File: src/rtl/wave_synth_if.sv
// wave_synth_if: control and sample bus of the wave_synth DDS generator.
// The master side drives frequency/mode controls and consumes samples; the
// slave side is the generator itself. The amp signal exists only when
// WAVE_SYNTH_AMP_EN is defined.
interface wave_synth_if #(
  parameter int OUT_W   = 8,
  parameter int PHASE_W = 16
);
  logic               en;
  logic [PHASE_W-1:0] tw_in;
  logic               tw_load;
  logic [1:0]         mode;
`ifdef WAVE_SYNTH_AMP_EN
  logic [OUT_W-1:0]   amp;
`endif
  logic [OUT_W-1:0]   wave;
  logic               wave_valid;
  logic               phase_sync;

`ifdef WAVE_SYNTH_AMP_EN
  modport master (output en, tw_in, tw_load, mode, amp,
                  input  wave, wave_valid, phase_sync);
  modport slave  (input  en, tw_in, tw_load, mode, amp,
                  output wave, wave_valid, phase_sync);
`else
  modport master (output en, tw_in, tw_load, mode,
                  input  wave, wave_valid, phase_sync);
  modport slave  (input  en, tw_in, tw_load, mode,
                  output wave, wave_valid, phase_sync);
`endif
endinterface

File: src/rtl/wave_synth.sv
// wave_synth: direct-digital-synthesis waveform generator.
// Phase accumulator -> shape register (sine/triangle/saw/square) -> output
// register; latency 2 enabled cycles. Output period = 2^PHASE_W / tw.
// Optional macro WAVE_SYNTH_AMP_EN adds the amp input and one scaling stage
// (latency 3). Constraints: PHASE_W >= LUT_AW+2 and PHASE_W >= OUT_W+1.
module wave_synth #(
  parameter int                 OUT_W    = 8,
  parameter int                 PHASE_W  = 16,
  parameter int                 LUT_AW   = 8,
  parameter logic [PHASE_W-1:0] TW_RESET = '0
) (
  input  logic          s_clk,
  input  logic          reset,
  wave_synth_if.slave   bus
);

  localparam int               LUT_N = 2 ** LUT_AW;
  localparam int               M     = 2 ** (OUT_W - 1) - 1;
  localparam logic [OUT_W-1:0] MID   = OUT_W'(M);

  // Quarter-wave entry k: round(M * sin(pi/2 * (k+0.5) / LUT_N)), evaluated
  // at elaboration with a Taylor series so no math library is needed.
  function automatic int sine_entry(input int k);
    real x;
    real term;
    real sum;
    x    = 1.5707963267948966 * (real'(k) + 0.5) / real'(LUT_N);
    term = x;
    sum  = x;
    for (int n = 1; n < 10; n++) begin
      term = -term * x * x / real'((2 * n) * (2 * n + 1));
      sum  = sum + term;
    end
    return $rtoi(real'(M) * sum + 0.5);
  endfunction

  // NOTE: the quarter-wave table is a constant ROM built from elaboration-time
  // parameters; it holds no state, so it has no reset and no write port.
  logic [OUT_W-2:0] sin_lut [LUT_N];
  for (genvar k = 0; k < LUT_N; k++) begin : g_lut
    localparam int LV = sine_entry(k);
    assign sin_lut[k] = (OUT_W-1)'(LV);
  end

  // ---------------------------------------------------------------- stage 0
  logic [PHASE_W-1:0] acc;
  logic [PHASE_W-1:0] tw;
  logic               acc_wrap;
  logic [PHASE_W:0]   acc_sum;

  assign acc_sum = {1'b0, acc} + {1'b0, tw};

  // Tuning word register: loads whenever strobed, regardless of en.
  // NOTE: all clocked state uses non-blocking assignments so every register
  // samples pre-edge values and the pipeline ordering cannot race.
  always_ff @(posedge s_clk) begin
    if (reset)            tw <= TW_RESET;
    else if (bus.tw_load) tw <= bus.tw_in;
  end

  // Phase accumulator; the carry-out tags the first phase of a new period.
  always_ff @(posedge s_clk) begin
    if (reset) begin
      acc      <= '0;
      acc_wrap <= 1'b0;
    end else if (bus.en) begin
      acc      <= acc_sum[PHASE_W-1:0];
      acc_wrap <= acc_sum[PHASE_W];
    end
  end

  // ---------------------------------------------------------------- shaping
  logic [1:0]        quad;
  logic [LUT_AW-1:0] idx;
  logic [LUT_AW-1:0] lut_addr;
  logic [OUT_W-2:0]  lut_val;
  logic [OUT_W-1:0]  tri_t;
  logic [OUT_W-1:0]  raw_next;

  assign quad     = acc[PHASE_W-1 -: 2];
  assign idx      = acc[PHASE_W-3 -: LUT_AW];
  // Odd quadrants read the table mirrored: 2^LUT_AW-1-i is just ~i.
  assign lut_addr = quad[0] ? ~idx : idx;
  assign lut_val  = sin_lut[lut_addr];
  assign tri_t    = acc[PHASE_W-2 -: OUT_W];

  // Waveform select from the current phase.
  // NOTE: raw_next gets a default before the case so no path leaves it
  // unassigned, which would otherwise infer a latch.
  always_comb begin
    raw_next = MID;
    case (bus.mode)
      2'd0: raw_next = quad[1] ? (MID - {1'b0, lut_val}) : (MID + {1'b0, lut_val});
      2'd1: raw_next = acc[PHASE_W-1] ? ~tri_t : tri_t;
      2'd2: raw_next = acc[PHASE_W-1 -: OUT_W];
      2'd3: raw_next = acc[PHASE_W-1] ? '0 : '1;
    endcase
  end

  // ---------------------------------------------------------------- stage 1
  logic [OUT_W-1:0] raw_q;
  logic             raw_vld;
  logic             raw_sync;

  // Shape register; the wrap tag travels alongside its sample.
  always_ff @(posedge s_clk) begin
    if (reset) begin
      raw_q    <= MID;
      raw_vld  <= 1'b0;
      raw_sync <= 1'b0;
    end else if (bus.en) begin
      raw_q    <= raw_next;
      raw_vld  <= 1'b1;
      raw_sync <= acc_wrap;
    end
  end

  // ---------------------------------------------------------------- output
  logic [OUT_W-1:0] out_q;
  logic             out_vld;
  logic             out_sync;

`ifdef WAVE_SYNTH_AMP_EN
  localparam logic [OUT_W-1:0] HALF = OUT_W'(2 ** (OUT_W - 1));

  logic signed [OUT_W:0]     s_val;
  logic signed [OUT_W:0]     amp_s;
  logic signed [2*OUT_W+1:0] prod_full;
  logic [OUT_W-1:0]          scaled_q;
  logic                      scaled_vld;
  logic                      scaled_sync;
  logic                      prod_unused;

  assign s_val     = $signed({1'b0, raw_q}) - $signed({1'b0, HALF});
  assign amp_s     = $signed({1'b0, bus.amp});
  assign prod_full = s_val * amp_s;
  // Bits [2*OUT_W-1:OUT_W] are (s*amp) >>> OUT_W; the result always fits
  // OUT_W bits once offset by HALF, so the remaining bits are dropped.
  assign prod_unused = ^{prod_full[2*OUT_W+1:2*OUT_W], prod_full[OUT_W-1:0]};

  // Scaling stage: signed product of the centred sample and amp.
  always_ff @(posedge s_clk) begin
    if (reset) begin
      scaled_q    <= '0;
      scaled_vld  <= 1'b0;
      scaled_sync <= 1'b0;
    end else if (bus.en) begin
      scaled_q    <= prod_full[2*OUT_W-1:OUT_W];
      scaled_vld  <= raw_vld;
      scaled_sync <= raw_sync;
    end
  end

  // Output register: re-centre the scaled sample on mid-scale.
  always_ff @(posedge s_clk) begin
    if (reset) begin
      out_q    <= MID;
      out_vld  <= 1'b0;
      out_sync <= 1'b0;
    end else if (bus.en) begin
      out_q    <= scaled_q + HALF;
      out_vld  <= scaled_vld;
      out_sync <= scaled_sync;
    end
  end
`else
  // Output register: raw sample passes straight through.
  always_ff @(posedge s_clk) begin
    if (reset) begin
      out_q    <= MID;
      out_vld  <= 1'b0;
      out_sync <= 1'b0;
    end else if (bus.en) begin
      out_q    <= raw_q;
      out_vld  <= raw_vld;
      out_sync <= raw_sync;
    end
  end
`endif

  assign bus.wave       = out_q;
  assign bus.wave_valid = out_vld;
  // The sync tag is held through a stall but only shown while advancing.
  assign bus.phase_sync = out_sync & bus.en;

endmodule

File: src/flat_wrapper.sv
// flat-port wrapper written by rule: the top's interface ports become plain ports
module wave_synth_flat 
#(
  parameter int                 OUT_W    = 8,
  parameter int                 PHASE_W  = 16,
  parameter int                 LUT_AW   = 8,
  parameter logic [PHASE_W-1:0] TW_RESET = '0
)
  (s_clk, reset, bus_en, bus_tw_in, bus_tw_load, bus_mode, bus_wave, bus_wave_valid, bus_phase_sync);
  wave_synth_if #(.OUT_W(OUT_W), .PHASE_W(PHASE_W)) bus_i ();
  input  logic s_clk;
  input  logic reset;
  input wire logic [$bits(bus_i.en)-1:0] bus_en;
  input wire logic [$bits(bus_i.tw_in)-1:0] bus_tw_in;
  input wire logic [$bits(bus_i.tw_load)-1:0] bus_tw_load;
  input wire logic [$bits(bus_i.mode)-1:0] bus_mode;
  output wire logic [$bits(bus_i.wave)-1:0] bus_wave;
  output wire logic [$bits(bus_i.wave_valid)-1:0] bus_wave_valid;
  output wire logic [$bits(bus_i.phase_sync)-1:0] bus_phase_sync;
  assign bus_i.en = bus_en;
  assign bus_i.tw_in = bus_tw_in;
  assign bus_i.tw_load = bus_tw_load;
  assign bus_i.mode = bus_mode;
  assign bus_wave = bus_i.wave;
  assign bus_wave_valid = bus_i.wave_valid;
  assign bus_phase_sync = bus_i.phase_sync;
  wave_synth #(.OUT_W(OUT_W), .PHASE_W(PHASE_W), .LUT_AW(LUT_AW), .TW_RESET(TW_RESET)) u_core (.s_clk(s_clk), .reset(reset), .bus(bus_i));
endmodule
File: config.mk
export PLATFORM = ihp-sg13g2
export DESIGN_NAME = wave_synth_flat
export DESIGN_NICKNAME = d
export VERILOG_FILES = /design/src/rtl/wave_synth_if.sv /design/src/rtl/wave_synth.sv /design/src/flat_wrapper.sv
export SDC_FILE = /design/constraint.sdc
export NUM_CORES = 1
export LEC_CHECK = 0
export ABC_AREA = 1
export BUFFER_PORTS_ARGS = -buffer_cell sg13g2_buf_2
export CORE_UTILIZATION = 58
export CTS_BUF_LIST = sg13g2_buf_2 sg13g2_buf_4 sg13g2_buf_8
export CTS_CLUSTER_SIZE = 8
export DETAILED_ROUTE_END_ITERATION = 10
export HOLD_SLACK_MARGIN = 0.12
export PLACE_DENSITY_LB_ADDON = 0.2
export REMOVE_ABC_BUFFERS = 1
export SLEW_MARGIN = 10
export SYNTH_ARGS = -nofsm -noshare
export SYNTH_HDL_FRONTEND = slang
export SYNTH_SLANG_ARGS = --single-unit
File: constraint.sdc
create_clock -name s_clk -period 6.5 [get_ports s_clk]
set_clock_uncertainty 0.15 [all_clocks]
set_input_delay 1.3 -clock s_clk [delete_from_list [all_inputs] [get_ports s_clk]]
set_output_delay 1.3 -clock s_clk [all_outputs]
set_load 0.02 [all_outputs]
* Word-level counts from Yosys, hierarchy flattened
Memory sizes are Yosys's and may differ from the RTL's.
Cells that the tools add are included.
W data, S select, Z words.
** Storage, ports and cells
- Output and inout port bits :: 10
- Memories :: 1
- Latch bits :: 0
- Register bits :: 53
- Word-level logic and storage cells :: 29
- Bits in read-only memories :: 1792
- Bits in writable memories :: 0
** Cells by class
- Mux-type cells :: 7
- Order comparisons :: 1
- Reductions and logical operators :: 1
- Multipliers :: 0
- Shift-type cells :: 0
- Bitwise gates (word level) :: 4
- Div/mod/pow operators :: 0
- Add/subtract/negate cells :: 3
- Eq/ne operators :: 3
** Memories
- (name not given) :: words 256, bits a word 7, rd ports 1, clocked after Yosys merged registers in 0, wr ports 0, line wave_synth.sv:84 : assign lut_val = sin_lut[lut_addr];
** Operators by type and width (count)
- $mux W8 :: 4
- $pmux W8 S4 :: 1
- $add A16 B16 Y17 :: 1
- $not A8 Y8 :: 2
- $mux W7 :: 2
- $ge A9 B9 Y1 const B :: 1
- $not A8 Y9 :: 1
- $add A7 B7 Y8 const A :: 1
- $sub A7 B7 Y8 const A :: 1
- $eq A2 B2 Y1 const B :: 2
- $eq A2 B1 Y1 const B :: 1
- $logic_not A2 Y1 :: 1
- $and A1 B1 Y1 :: 1

* Depth between registers and ports, before layout
Gate-level depths: netlist of run 1.
- Word-level depth :: 9
- Depth in mapped cells :: 22
- Mapped depth without buffers :: 20

* Worst setup path before layout of run 1
Ideal clock, no wire load.
- Path kind :: input to output
- Start :: input bus_en
- End :: output bus_phase_sync
- Data required time :: 5050 ps
- Data arrival time :: 1784 ps
- Setup slack :: 3266 ps
- Stages on the path :: 5
- Cell sequence :: buf_1 > buf_1 > buf_8 > nand2_1 > inv_1
** On the way
- Word-level cells in the longest chain between the ends :: 1
** RTL lines
- start: declaration :: line flat_wrapper.sv:13 : input wire logic [$bits(bus_i.en)-1:0] bus_en;
- $and A1 B1 Y1 :: line wave_synth.sv:184 : assign bus.phase_sync = out_sync & bus.en;
- end: declaration :: line flat_wrapper.sv:19 : output wire logic [$bits(bus_i.phase_sync)-1:0] bus_phase_sync;
No other way between the ends.

* Worst setup path in the final report of run 1
Ends and elaborated chain as after synthesis.

==> results of run 1 <==
-- placed cells by master (no fill, tap or decap), drive strengths merged --
master / count
nand2: 129
a21oi: 92
inv: 84
buf: 78
o21ai: 73
dfrbpq: 53
tiehi: 53
nand3: 36
nor2: 36
nand2b: 21
xor2: 14
xnor2: 12
nor3: 10
nand3b: 8
a22oi: 7
a221oi: 6
a21o: 5
nor2b: 3
and2: 2
nand4: 1
and3: 1
-- per-layer routing --
metal,up-vias,global-route usage,wire length (µm)
Metal1,2225,-,-
Metal2,1761,0.216,7080
Metal5,-,0,0
Metal4,0,0,681
Metal3,143,0.123,5420
-- sequential cells by signal, summed over array words and instances, names as in the netlist --
name,count
u_core.acc,16
u_core.tw,16
u_core.bus.wave,8
u_core.raw_q,8
u_core.acc_wrap,1
u_core.bus.wave_valid,1
u_core.out_sync,1
u_core.raw_sync,1
u_core.raw_vld,1
-- area by class of cell --
class,count,area [µm²]
inverters,81,457
clock buffers,9,131
fillers,672,4150
repair buffers,69,557
flip-flops and latches,53,2600
tie cells,53,385
clock inverters,3,16.3
multi-input cells,456,4170
-- through the flow --
stage | utilization | setup slack (ns) | hold slack (ns) | cells
after floorplan | - | 3.64 | 0.122 | 643
after global placement | 0.655 | 3.47 | 0.129 | 712
after detailed placement | 0.655 | 3.46 | 0.131 | 712
after CTS | 0.667 | 3.46 | 0.147 | 724
after global routing | 0.667 | 3.42 | 0.158 | 724
final | 0.667 | 3.47 | 0.141 | 724
-- logic make-up after synthesis --
logic type | share of synthesized area
AOI/OAI and AO/OA | 0.230
DFF | 0.342
and+or+nand+nor | 0.270
buffers and inverters | 0.108
other | 0.000955
xor gates and xnor gates | 0.0497
-- how the worst min path moves through the flow --
stage / from / endpoint / cells after the start
6_report: u_core.bus.wave[3] / u_core.bus.wave[3] / 2
5_1_grt: u_core.bus.wave[1] / u_core.bus.wave[1] / 2
4_1_cts: u_core.bus.wave[3] / u_core.bus.wave[3] / 2
3_5_place_dp: u_core.bus.wave[3] / u_core.bus.wave[3] / 2
3_3_place_gp: u_core.bus.wave[1] / u_core.bus.wave[1] / 2
2_1_floorplan: u_core.raw_vld / u_core.raw_vld / 2
-- worst max-delay path, delay by kind of cell --
| kind | cells | cell delay [ns] |
|---|---|---|
| buffers and inverters | 3 | 0.21 |
| and+or+nand+nor | 1 | 0.06 |
-- where the power goes --
group	total [W]	switching, W	internal, W
logic	0.000260	0.000167	0.0000922
clock network	0.000120	0.0000670	0.0000525
registers	0.000473	0.0000127	0.000460
==> summary.txt, run 1 <==
Route
  – DRC viols: 0
  – Vias: between 4000 and 5000
  – Iteration-0 DRC Markers: around 320
  – Drt pass-1 iters: 5
  – Routed WL: 13.2 mm
  – WL/cell: 18.2 µm
  – DRT antenna net count: 0
  – Routed vias/inst: 5.70

Final layout
  – ANT cells: 0
  – Layout Nets: around 750
  – Share of cells above drive strength 1: 0.0981
  – Area grow syn2layout: 9.48%
  – Finished Cell Area: a little over 8000 µm²

Synthesis
  – Ranking of synthesized cells by area: dfrbpq_1 34%, nand2_1 11%, a21oi_1 11%
  – Post-Syn Instances: 626
  – Post-synthesis sequential area ratio: 0.342
  – Netlist cell types: 31
  – Commonest cells post-synth: 115 x nand2_1, 88 x a21oi_1, 74 x inv_1
  – Post-Synthesis Cell Area: around 7600 µm²
  – Yosys top cell by area: dfrbpq_1
  – Synthesized area per cell: between 10 and 15 µm²
  – Most common cell in the netlist: nand2_1
  – Yosys reg bits: 53
  – Yosys Warn Count: 1
  – Dominant synthesized flop cell: dfrbpq_1
  – Yosys top cell area share: 0.342

Critical path
  – Req. time, crit path: 5.05 ns
  – CP max FO: 7
  – Max stage delay cell, worst path: buf_2
  – CP most frequent cell: buf_2
  – FF-to-FF End: u_core.raw_q[6]
  – Flop2flop setup slack: 3.79 ns
  – CP Cell Sequence: buf_2 -> nand2_1 -> inv_1 -> buf_2
  – Path depth of the worst reg2reg path: 18
  – Critical Path AT: 1.58 ns
  – Reg-to-Reg Start: u_core.acc[14]
  – Crit path launch type: primary input
  – Critical path endpoint category: output port
  – Critical Path Sink: bus_phase_sync
  – CP peak stage delay: around 0.09 ns
  – Crit path launch: bus_en
  – CP Class: in -> out

Clock network
  – H-tree Lvls: 3
  – Sink Count: 53
  – Clock Tree Buf Depth: 2
  – Postcts setup bufs: 0
  – CTS Hold Buffers Added: 0
  – Total CTS buffers: 9
  – CTS tree: done
  – Post-CTS Resized: 0
  – Clk pin slew, worst setup/hold paths: ~0.05 ns
  – Root Driver: buf_4
  – Clk Latency, worst-skew pair: 0.23 ns

Timing
  – Final Setup Violations: 0
  – Fin crit share: 0.466
  – Max-fanout violation count: 0
  – Setup TNS: 0 ns
  – Fin crit period: a little over 3 ns
  – Fmax: roughly 0.33 GHz
  – Slew Limit Fails: 0
  – Relative slew slack: 0.822
  – Final hold vios: 0
  – Worst-Margin Slew: 0.445 ns
  – Unrepaired setup endpoints after global routing: no

Floorplan
  – DIE AREA: 22300 µm²
  – Die X: approximately 150 µm
  – I/O pins: 32
  – Tapcell count: 0
  – Row cnt: 29
  – Chip Height: around 150 µm
  – Core Box Area: 12500 µm²
  – Initial core utilization: 0.609

GRT
  – First-pass GRT wire length: 22.1 mm
  – Initial antenna violation count: 0
  – Global route total overflow: 0
  – Vias in the first global route: ~4000
  – Aggregate global-route resource usage: 0.0822
  – Largest net degree at the start of global routing: 9

Place
  – DP HPWL: 10.5 mm
  – Area after DPL: 8170 µm²
  – Port Buffers: 31
  – GPL Wtd Cong: 0.483

Pwr
  – Total power draw: 0.000853 W
  – Worst VDD drop: between 0.0015 and 0.002 V
  – PD cells: 103 nW/µm²
  – Static leakage: 292 nW

Hold path
  – Worst hold path class: reg -> reg

Outcome
  – Status: finished clean

Job
  – Maxcap violations: 0
Note: power is estimated with default switching activity, not from simulation.
==> run 2: changes to the inputs <==
--- a/config.mk
+++ b/config.mk
@@ -7,7 +7,7 @@
 export LEC_CHECK = 0
 export ABC_AREA = 1
 export BUFFER_PORTS_ARGS = -buffer_cell sg13g2_buf_2
-export CORE_UTILIZATION = 58
+export CORE_UTILIZATION = 57
 export CTS_BUF_LIST = sg13g2_buf_2 sg13g2_buf_4 sg13g2_buf_8
 export CTS_CLUSTER_SIZE = 8
 export DETAILED_ROUTE_END_ITERATION = 10
==> constraint.sdc (replaced) <==
create_clock -name s_clk -period 2.5 [get_ports s_clk]
set_clock_uncertainty 0.15 [all_clocks]
set_input_delay 0.5 -clock s_clk [delete_from_list [all_inputs] [get_ports s_clk]]
set_output_delay 0.5 -clock s_clk [all_outputs]
set_load 0.02 [all_outputs]
==> run 2 against run 1 <==
Against the previous run: setup slack got worse by 3.3 ns; register-to-register slack got worse by 3.6 ns; critical path depth rose by 12; sequential power rose to 2.6 times the previous value; sequential share of layout area fell by 0.75 points; worst hold slack improved by 0.0025 ns; power rose to 2.7 times the previous value; via count rose by 4.5%; core utilization fell by 1.1 points.
==> summary.txt, run 2 (same netlist as run 1, synthesis figures left out) <==
Outcome
  – Status: finished clean

Floorplan
  – Initial core utilization: 0.584 (-0.0252)
  – Core Box Area: 13000 µm² (+4.3%)
  – I/O pins: 32 (unchanged)
  – Die X: 150 µm (+0.67%)
  – Row cnt: 30 (+3.4%)
  – DIE AREA: 22600 µm² (+1.3%)
  – Tapcell count: 0 (unchanged)
  – Chip Height: 150 µm (+0.67%)

Clock network
  – Clk Latency, worst-skew pair: 0.23 ns (about the same)
  – Total CTS buffers: 9 (unchanged)
  – H-tree Lvls: 3 (unchanged)
  – Sink Count: 53 (unchanged)
  – Clock Tree Buf Depth: 2 (unchanged)
  – CTS tree: done
  – Root Driver: buf_4
  – Clk pin slew, worst setup/hold paths: 0.05 ns (about the same)

Final layout
  – Commonest non-fill, non-tap cell in the layout: nand2_1
  – ANT cells: 0 (unchanged)
  – Most frequent cells in the layout: 114 x nand2_1, 88 x a21oi_1, 76 x inv_1
  – Layout Nets: 768 (+3.1%)
  – Regs by FF count: u_core.acc x16, u_core.tw x16
  – Share of cells above drive strength 1: 0.110 (+0.0117)
  – Fillers: 731 (+8.8%)
  – Final core occ: 0.656 (-0.0114)
  – Area grow syn2layout: 12.3%
  – Fin cells: 747 (+3.2%)

Route
  – Vias: 4313 (+4.5%)
  – Routed WL: 14.2 mm (+7.4%)
  – Drt pass-1 iters: 5 (unchanged)
  – WL/cell: 19.0 µm (+4.1%)
  – Routed vias/inst: 5.77 (+1.2%)
  – DRC viols: 0 (unchanged)
  – Iteration-0 DRC Markers: 420 (+33%)
  – DRT antenna net count: 0 (unchanged)

Timing
  – Setup WS post-layout: 0.177 ns (-3.30 ns)
  – Max-fanout violation count: 0 (unchanged)
  – Fin crit period: 2.32 ns
  – Hold_ws: 0.144 ns (+0.00253 ns)
  – Final Setup Violations: 0 (unchanged)
  – Final hold vios: 0 (unchanged)
  – Fmax: 0.430 GHz
  – Fin crit share: 0.929
  – Slew Limit Fails: 0 (unchanged)
  – Relative slew slack: 0.837 (+0.0144)
  – Worst-Margin Slew: 0.409 ns (-0.0361 ns)

Critical path
  – CP Cell Sequence: xor2_1 -> nor2_1 -> inv_1 -> o21ai_1 -> nand3_1 -> nand3_1 -> nor2_2 -> a21oi_2 -> nand3_1 -> nor3_2 -> nand3_1 -> nand3_1 -> nand3_1 -> nand2_2 -> nand2_2 -> nand2_2
  – Max stage delay cell, worst path: dfrbpq_1
  – Req. time, crit path: 2.47 ns (-2.58 ns)
  – Reg-to-Reg Start: u_core.acc[10]
  – CP Class: reg -> reg
  – Flop2flop setup slack: 0.18 ns (-3.61 ns)
  – Critical Path AT: 2.29 ns (+0.71 ns)
  – CP most frequent cell: nand3_1
  – Critical path endpoint category: flip-flop
  – CP peak stage delay: 0.29 ns (+0.20 ns)
  – CP max FO: 6 (-1)
  – Crit path launch type: flip-flop
  – Crit path launch: u_core.acc[10]

Place
  – DP HPWL: 11.4 mm (+8.6%)
  – GPL Wtd Cong: 0.522 (+8.0%)
  – Port Buffers: 31 (unchanged)
  – Dpl cells: 721 (+1.3%)
  – Pre-CTS WS: 0.0569 ns (-3.41 ns)

Pwr
  – Static leakage: 312 nW (+6.8%)
  – Worst VDD drop: 0.00380 V (+100%)
  – PD cells: 267 nW/µm² (+160%)

GRT
  – First-pass GRT wire length: 23.4 mm (+6.2%)
  – Initial antenna violation count: 0 (unchanged)
  – Grt Metal4 use: 0.000408 (+0.000408)
  – Global route total overflow: 0 (unchanged)
  – Metal3 Use GR: 0.127 (+0.00442)
  – Vias in the first global route: 4111 (+3.5%)
  – Metal2 GRT Util: 0.233 (+0.0169)
  – Largest net degree at the start of global routing: 9 (unchanged)
  – Aggregate global-route resource usage: 0.0872 (+0.00504)
  – GRT busiest layer: Metal2

Hold path
  – Worst hold path class: reg -> reg
  – Hold_sp: u_core.bus.wave[3]

Job
  – Maxcap violations: 0 (unchanged)
-- run 2: power breakdown --
part | switching (W) | internal [W]
Combinational | 0.000463 | 0.000268
Sequential | 0.0000301 | 0.00120
Clock | 0.000182 | 0.000137
Total | 0.000675 | 0.00160
-- run 2: layer usage --
layer	vias to the layer above	routed length (µm)	share of wire
Metal1	2280	-	-
Metal2	1848	7690	0.54
Metal4	3	793	0.056
Metal3	182	5660	0.40
Metal5	-	15	0.0011
-- run 2: critical path, delay by kind of cell, from the launching register on --
kind / cells / cell delay (ns)
compound gates: 2 / 0.24
xor+xnor: 1 / 0.18
buf+inv: 1 / 0.10
flops: 1 / 0.29
simple gates: 12 / 1.28
-- run 2: layout make-up --
| cell class | count | area [µm²] | share of cell area |
|---|---|---|---|
| Clock buffer | 9 | 131 | 0.0153 |
| Sequential cell | 53 | 2600 | 0.305 |
| Inverter | 81 | 459 | 0.0538 |
| Multi-Input combinational cell | 456 | 4180 | 0.490 |
| Timing Repair Buffer | 92 | 757 | 0.0887 |
| Tie cell | 53 | 385 | 0.0451 |
| Clock inverter | 3 | 16.3 | 0.00191 |
-- run 2: per-stage QoR --
| stage | power (W) | instance area, µm² | TNS [ns] |
|---|---|---|---|
| floorplan | 0.00173 | 7610 | 0 |
| global placement | 0.00190 | 8240 | 0 |
| detailed placement | 0.00192 | 8240 | 0 |
| CTS | 0.00225 | 8380 | 0 |
| global route | 0.00241 | 8530 | -0.0361 |
| finish | 0.00228 | 8530 | 0 |
-- run 2: final timing paths --
kind / end / cells past startpoint
worst max register to register: u_core.raw_q[6] / 16
worst max-delay path: u_core.raw_q[6] / 16
worst min-delay path: u_core.bus.wave[3] / 2
worst min register to register: u_core.bus.wave[3] / 2
-- run 2: what timing repair did --
item | CTS | global route
setup buffers | 0 | 14
hold buffers | 0 | 0
endpoints found under the hold margin | 0 | 0
gates resized for setup | 0 | 8
setup endpoints to repair | 0 | 5
==> run 3: changes to the inputs <==
--- a/config.mk
+++ b/config.mk
@@ -5,9 +5,8 @@
 export SDC_FILE = /design/constraint.sdc
 export NUM_CORES = 1
 export LEC_CHECK = 0
-export ABC_AREA = 1
 export BUFFER_PORTS_ARGS = -buffer_cell sg13g2_buf_2
-export CORE_UTILIZATION = 57
+export CORE_UTILIZATION = 58
 export CTS_BUF_LIST = sg13g2_buf_2 sg13g2_buf_4 sg13g2_buf_8
 export CTS_CLUSTER_SIZE = 8
 export DETAILED_ROUTE_END_ITERATION = 10
@@ -18,3 +17,4 @@
 export SYNTH_ARGS = -nofsm -noshare
 export SYNTH_HDL_FRONTEND = slang
 export SYNTH_SLANG_ARGS = --single-unit
+export TNS_END_PERCENT = 1
==> run 3 against run 2 <==
Against the previous run: non-clock buffer count is 53 higher; cell area up 32%; clock power increased by 3%; critical path type unchanged.
==> summary.txt, run 3 <==
Route
  – Routed WL: 24.1 mm (+70%)
  – Drt pass-1 iters: 5 (unchanged)
  – Vias: 6588 (+53%)
  – Routed vias/inst: 6.70 (+16%)
  – Metal4 wire length: 2.05 mm (+160%)
  – Wl on Metal2: 11.5 mm (+49%)
  – Metal3 WL post-DR: 10.3 mm (+83%)
  – DRT antenna net count: 0 (unchanged)
  – WL/cell: 24.5 µm (+29%)
  – DRC viols: 0 (unchanged)
  – Iteration-0 DRC Markers: 698 (+66%)

Clock network
  – CTS tree: done
  – CTS Hold Buffers Added: 0 (unchanged)
  – Clock Tree Buf Depth: 2 (unchanged)
  – Clk pin slew, worst setup/hold paths: 0.05 ns (about the same)
  – Root Driver: buf_4
  – Clk Latency, worst-skew pair: 0.24 ns (about the same)
  – H-tree Lvls: 3 (unchanged)
  – Sink Count: 53 (unchanged)
  – Total CTS buffers: 9 (unchanged)

Synthesis
  – Yosys top cell area share: 0.245 (-0.0966)
  – Commonest cells post-synth: 104 x nor2_1, 103 x nand2_1, 88 x a21oi_1
  – Yosys reg bits: 53 (unchanged)
  – Post-Syn Instances: 862 (+38%)
  – Synthesized area per cell: 12.3 µm² (+1.2%)
  – Netlist cell types: 37 (+19%)
  – Post-synthesis sequential area ratio: 0.245 (-0.0966)
  – Post-Synthesis Cell Area: 10600 µm² (+39%)
  – Dominant synthesized flop cell: dfrbpq_1
  – Most common cell in the netlist: nor2_1
  – Ranking of synthesized cells by area: dfrbpq_1 25%, a21oi_1 7.5%, o21ai_1 7.2%
  – Yosys Warn Count: 1 (unchanged)
  – Yosys top cell by area: dfrbpq_1

Final layout
  – Regs by FF count: u_core.acc x16, u_core.tw x16
  – Most frequent cells in the layout: 104 x nor2_1, 103 x nand2_1, 101 x buf_1
  – Reg area: 2600 µm² (about the same)
  – Multi-input gate area: 6770 µm² (+62%)
  – Fillers: 988 (+35%)
  – ANT cells: 0 (unchanged)
  – Area grow syn2layout: 5.91%
  – Share of cells above drive strength 1: 0.0824 (-0.0274)
  – Layout Nets: 1004 (+31%)
  – Commonest non-fill, non-tap cell in the layout: nor2_1

Hold path
  – Worst hold path class: reg -> reg

Timing
  – Max-fanout violation count: 0 (unchanged)
  – Worst-Margin Slew: 0.334 ns (-0.0747 ns)
  – Relative slew slack: 0.867 (+0.0298)
  – Slew Limit Fails: 0 (unchanged)
  – Fmax: 0.419 GHz (-2.7%)
  – Fin crit period: 2.39 ns (+0.0643 ns)
  – Final Setup Violations: 0 (unchanged)
  – Final hold vios: 0 (unchanged)
  – Hold_ws: 0.149 ns (+0.00520 ns)
  – Fin crit share: 0.955 (+0.0257)

GRT
  – Initial antenna violation count: 0 (unchanged)
  – Vias in the first global route: 6230 (+52%)
  – First-pass GRT wire length: 38.9 mm (+66%)
  – Aggregate global-route resource usage: 0.113 (+0.0257)
  – Global route total overflow: 0 (unchanged)
  – Largest net degree at the start of global routing: 9 (unchanged)

Critical path
  – Critical path's top delay family: simple AND/OR/NAND/NOR gates
  – Flop2flop setup slack: 0.11 ns (-0.06 ns)
  – FF-to-FF End: u_core.raw_q[6]
  – Max stage delay cell, worst path: nor2b_1
  – Worst path depth: 13 (-3)
  – Crit path launch: u_core.acc[14]
  – CP Cell Sequence: buf_2 -> buf_1 -> nor2b_1 -> o21ai_1 -> a22oi_1 -> mux2_1 -> nor2b_1 -> nor4_1 -> a22oi_1 -> or2_1 -> nor3_2 -> mux2_1 -> a21oi_2
  – CP peak stage delay: 0.26 ns (-0.03 ns)
  – Path depth of the worst reg2reg path: 13 (-3)
  – CP Class: reg -> reg
  – Critical path endpoint category: flip-flop
  – Critical Path AT: 2.35 ns (+0.06 ns)
  – Crit path launch type: flip-flop
  – Reg-to-Reg Start: u_core.acc[14]
  – CP max FO: 8 (+2)
  – Crit path buffers/inverters: 2 (+1)
  – Critical Path Sink: u_core.raw_q[6]
  – Req. time, crit path: 2.47 ns (about the same)

Floorplan
  – Tapcell count: 0 (unchanged)
  – Row cnt: 35 (+17%)
  – Core Box Area: 17800 µm² (+37%)
  – Die X: 170 µm (+13%)
  – I/O pins: 32 (unchanged)
  – Chip Height: 170 µm (+13%)
  – Initial core utilization: 0.596 (+0.0117)
  – DIE AREA: 28900 µm² (+28%)

Pwr
  – Total power draw: 0.00220 W (-3.2%)
  – PD cells: 196 nW/µm² (-26%)
  – Static leakage: 452 nW (+45%)
  – Worst VDD drop: 0.00449 V (+18%)

Outcome
  – Status: finished clean

Place
  – DP HPWL: 19.5 mm (+71%)
  – GPL Wtd Cong: 0.581 (+11%)
  – Port Buffers: 31 (unchanged)

Job
  – Maxcap violations: 0 (unchanged)
-- run 3: cell types whose count changed after synthesis, sizes merged, moves of 19 or more --
cell    delta
a221oi    +25
a22oi     +30
buf       +53
inv       -55
mux2      +19
nand2     -23
nor2      +77
nor2b     +21
or2       +21
xnor2     +22
-- run 3: final cells by class --
class                   instances  area share
inverters                      26      0.0134
multi-input cells             694       0.604
clock inverters                 3     0.00146
repair buffers                145       0.104
clock buffers                   9      0.0116
tie cells                      53      0.0343
flip-flops and latches         53       0.231
-- run 3: tightest hold or removal path: cells and delay by family, from the launching register on --
| family | cells | cell delay (ns) |
|---|---|---|
| DFF | 1 | 0.19 |
| AOI/OAI and AO/OA | 1 | 0.05 |
| buffers and inverters | 1 | 0.03 |
-- run 3: power by group --
part / switching [W] / internal, W / total (W)
clock: 0.000191 / 0.000137 / 0.000328
sequential: 0.0000328 / 0.00119 / 0.00122
combinational: 0.000394 / 0.000259 / 0.000654
total: 0.000618 / 0.00158 / 0.00220
-- run 3: stage by stage --
step,instance area (µm²),utilization,TNS (ns),cells,setup WS [ns]
after floorplan,9880,-,0,826,0.0104
after global placement,11000,0.620,0,969,0.193
after detailed placement,11000,0.620,0,969,0.160
after CTS,11200,0.628,0,981,0.135
after global routing,11200,0.631,-0.0305,983,-0.0291
final,11200,0.631,0,983,0.113
-- run 3: metal layers --
metal / GRT usage / part of all wire / vias to the layer above
Metal1: - / - / 3186
Metal2: 0.282 / 0.48 / 2947
Metal3: 0.176 / 0.43 / 433
Metal4: 0.00426 / 0.085 / 22
Metal5: 0.00112 / 0.0097 / -
-- run 3: what timing repair did --
action,CTS,global route
endpoints found under the setup margin,0,5
setup buffers,0,2
gates resized for setup,0,4
-- run 3: cell families after synthesis --
kind of cell | after synthesis | synth area share
xor gates and xnor gates | 42 | 0.0576
other | 1 | 0.000685
and+or+nand+nor | 379 | 0.300
muxes | 20 | 0.0362
DFF | 53 | 0.245
AOI/OAI and AO/OA | 253 | 0.244
buffers and inverters | 114 | 0.117
-- run 3: how the worst min path moves through the flow --
stage / end / startpoint / cells past startpoint / slack (ns)
global route: u_core.raw_vld / u_core.raw_vld / 2 / 0.17
finish: u_core.raw_vld / u_core.raw_vld / 2 / 0.15
global placement: u_core.out_sync / u_core.raw_sync / 2 / 0.14
detailed placement: u_core.raw_vld / u_core.raw_vld / 2 / 0.14
CTS: u_core.raw_vld / u_core.raw_vld / 2 / 0.15
floorplan: u_core.raw_vld / u_core.raw_vld / 2 / 0.12
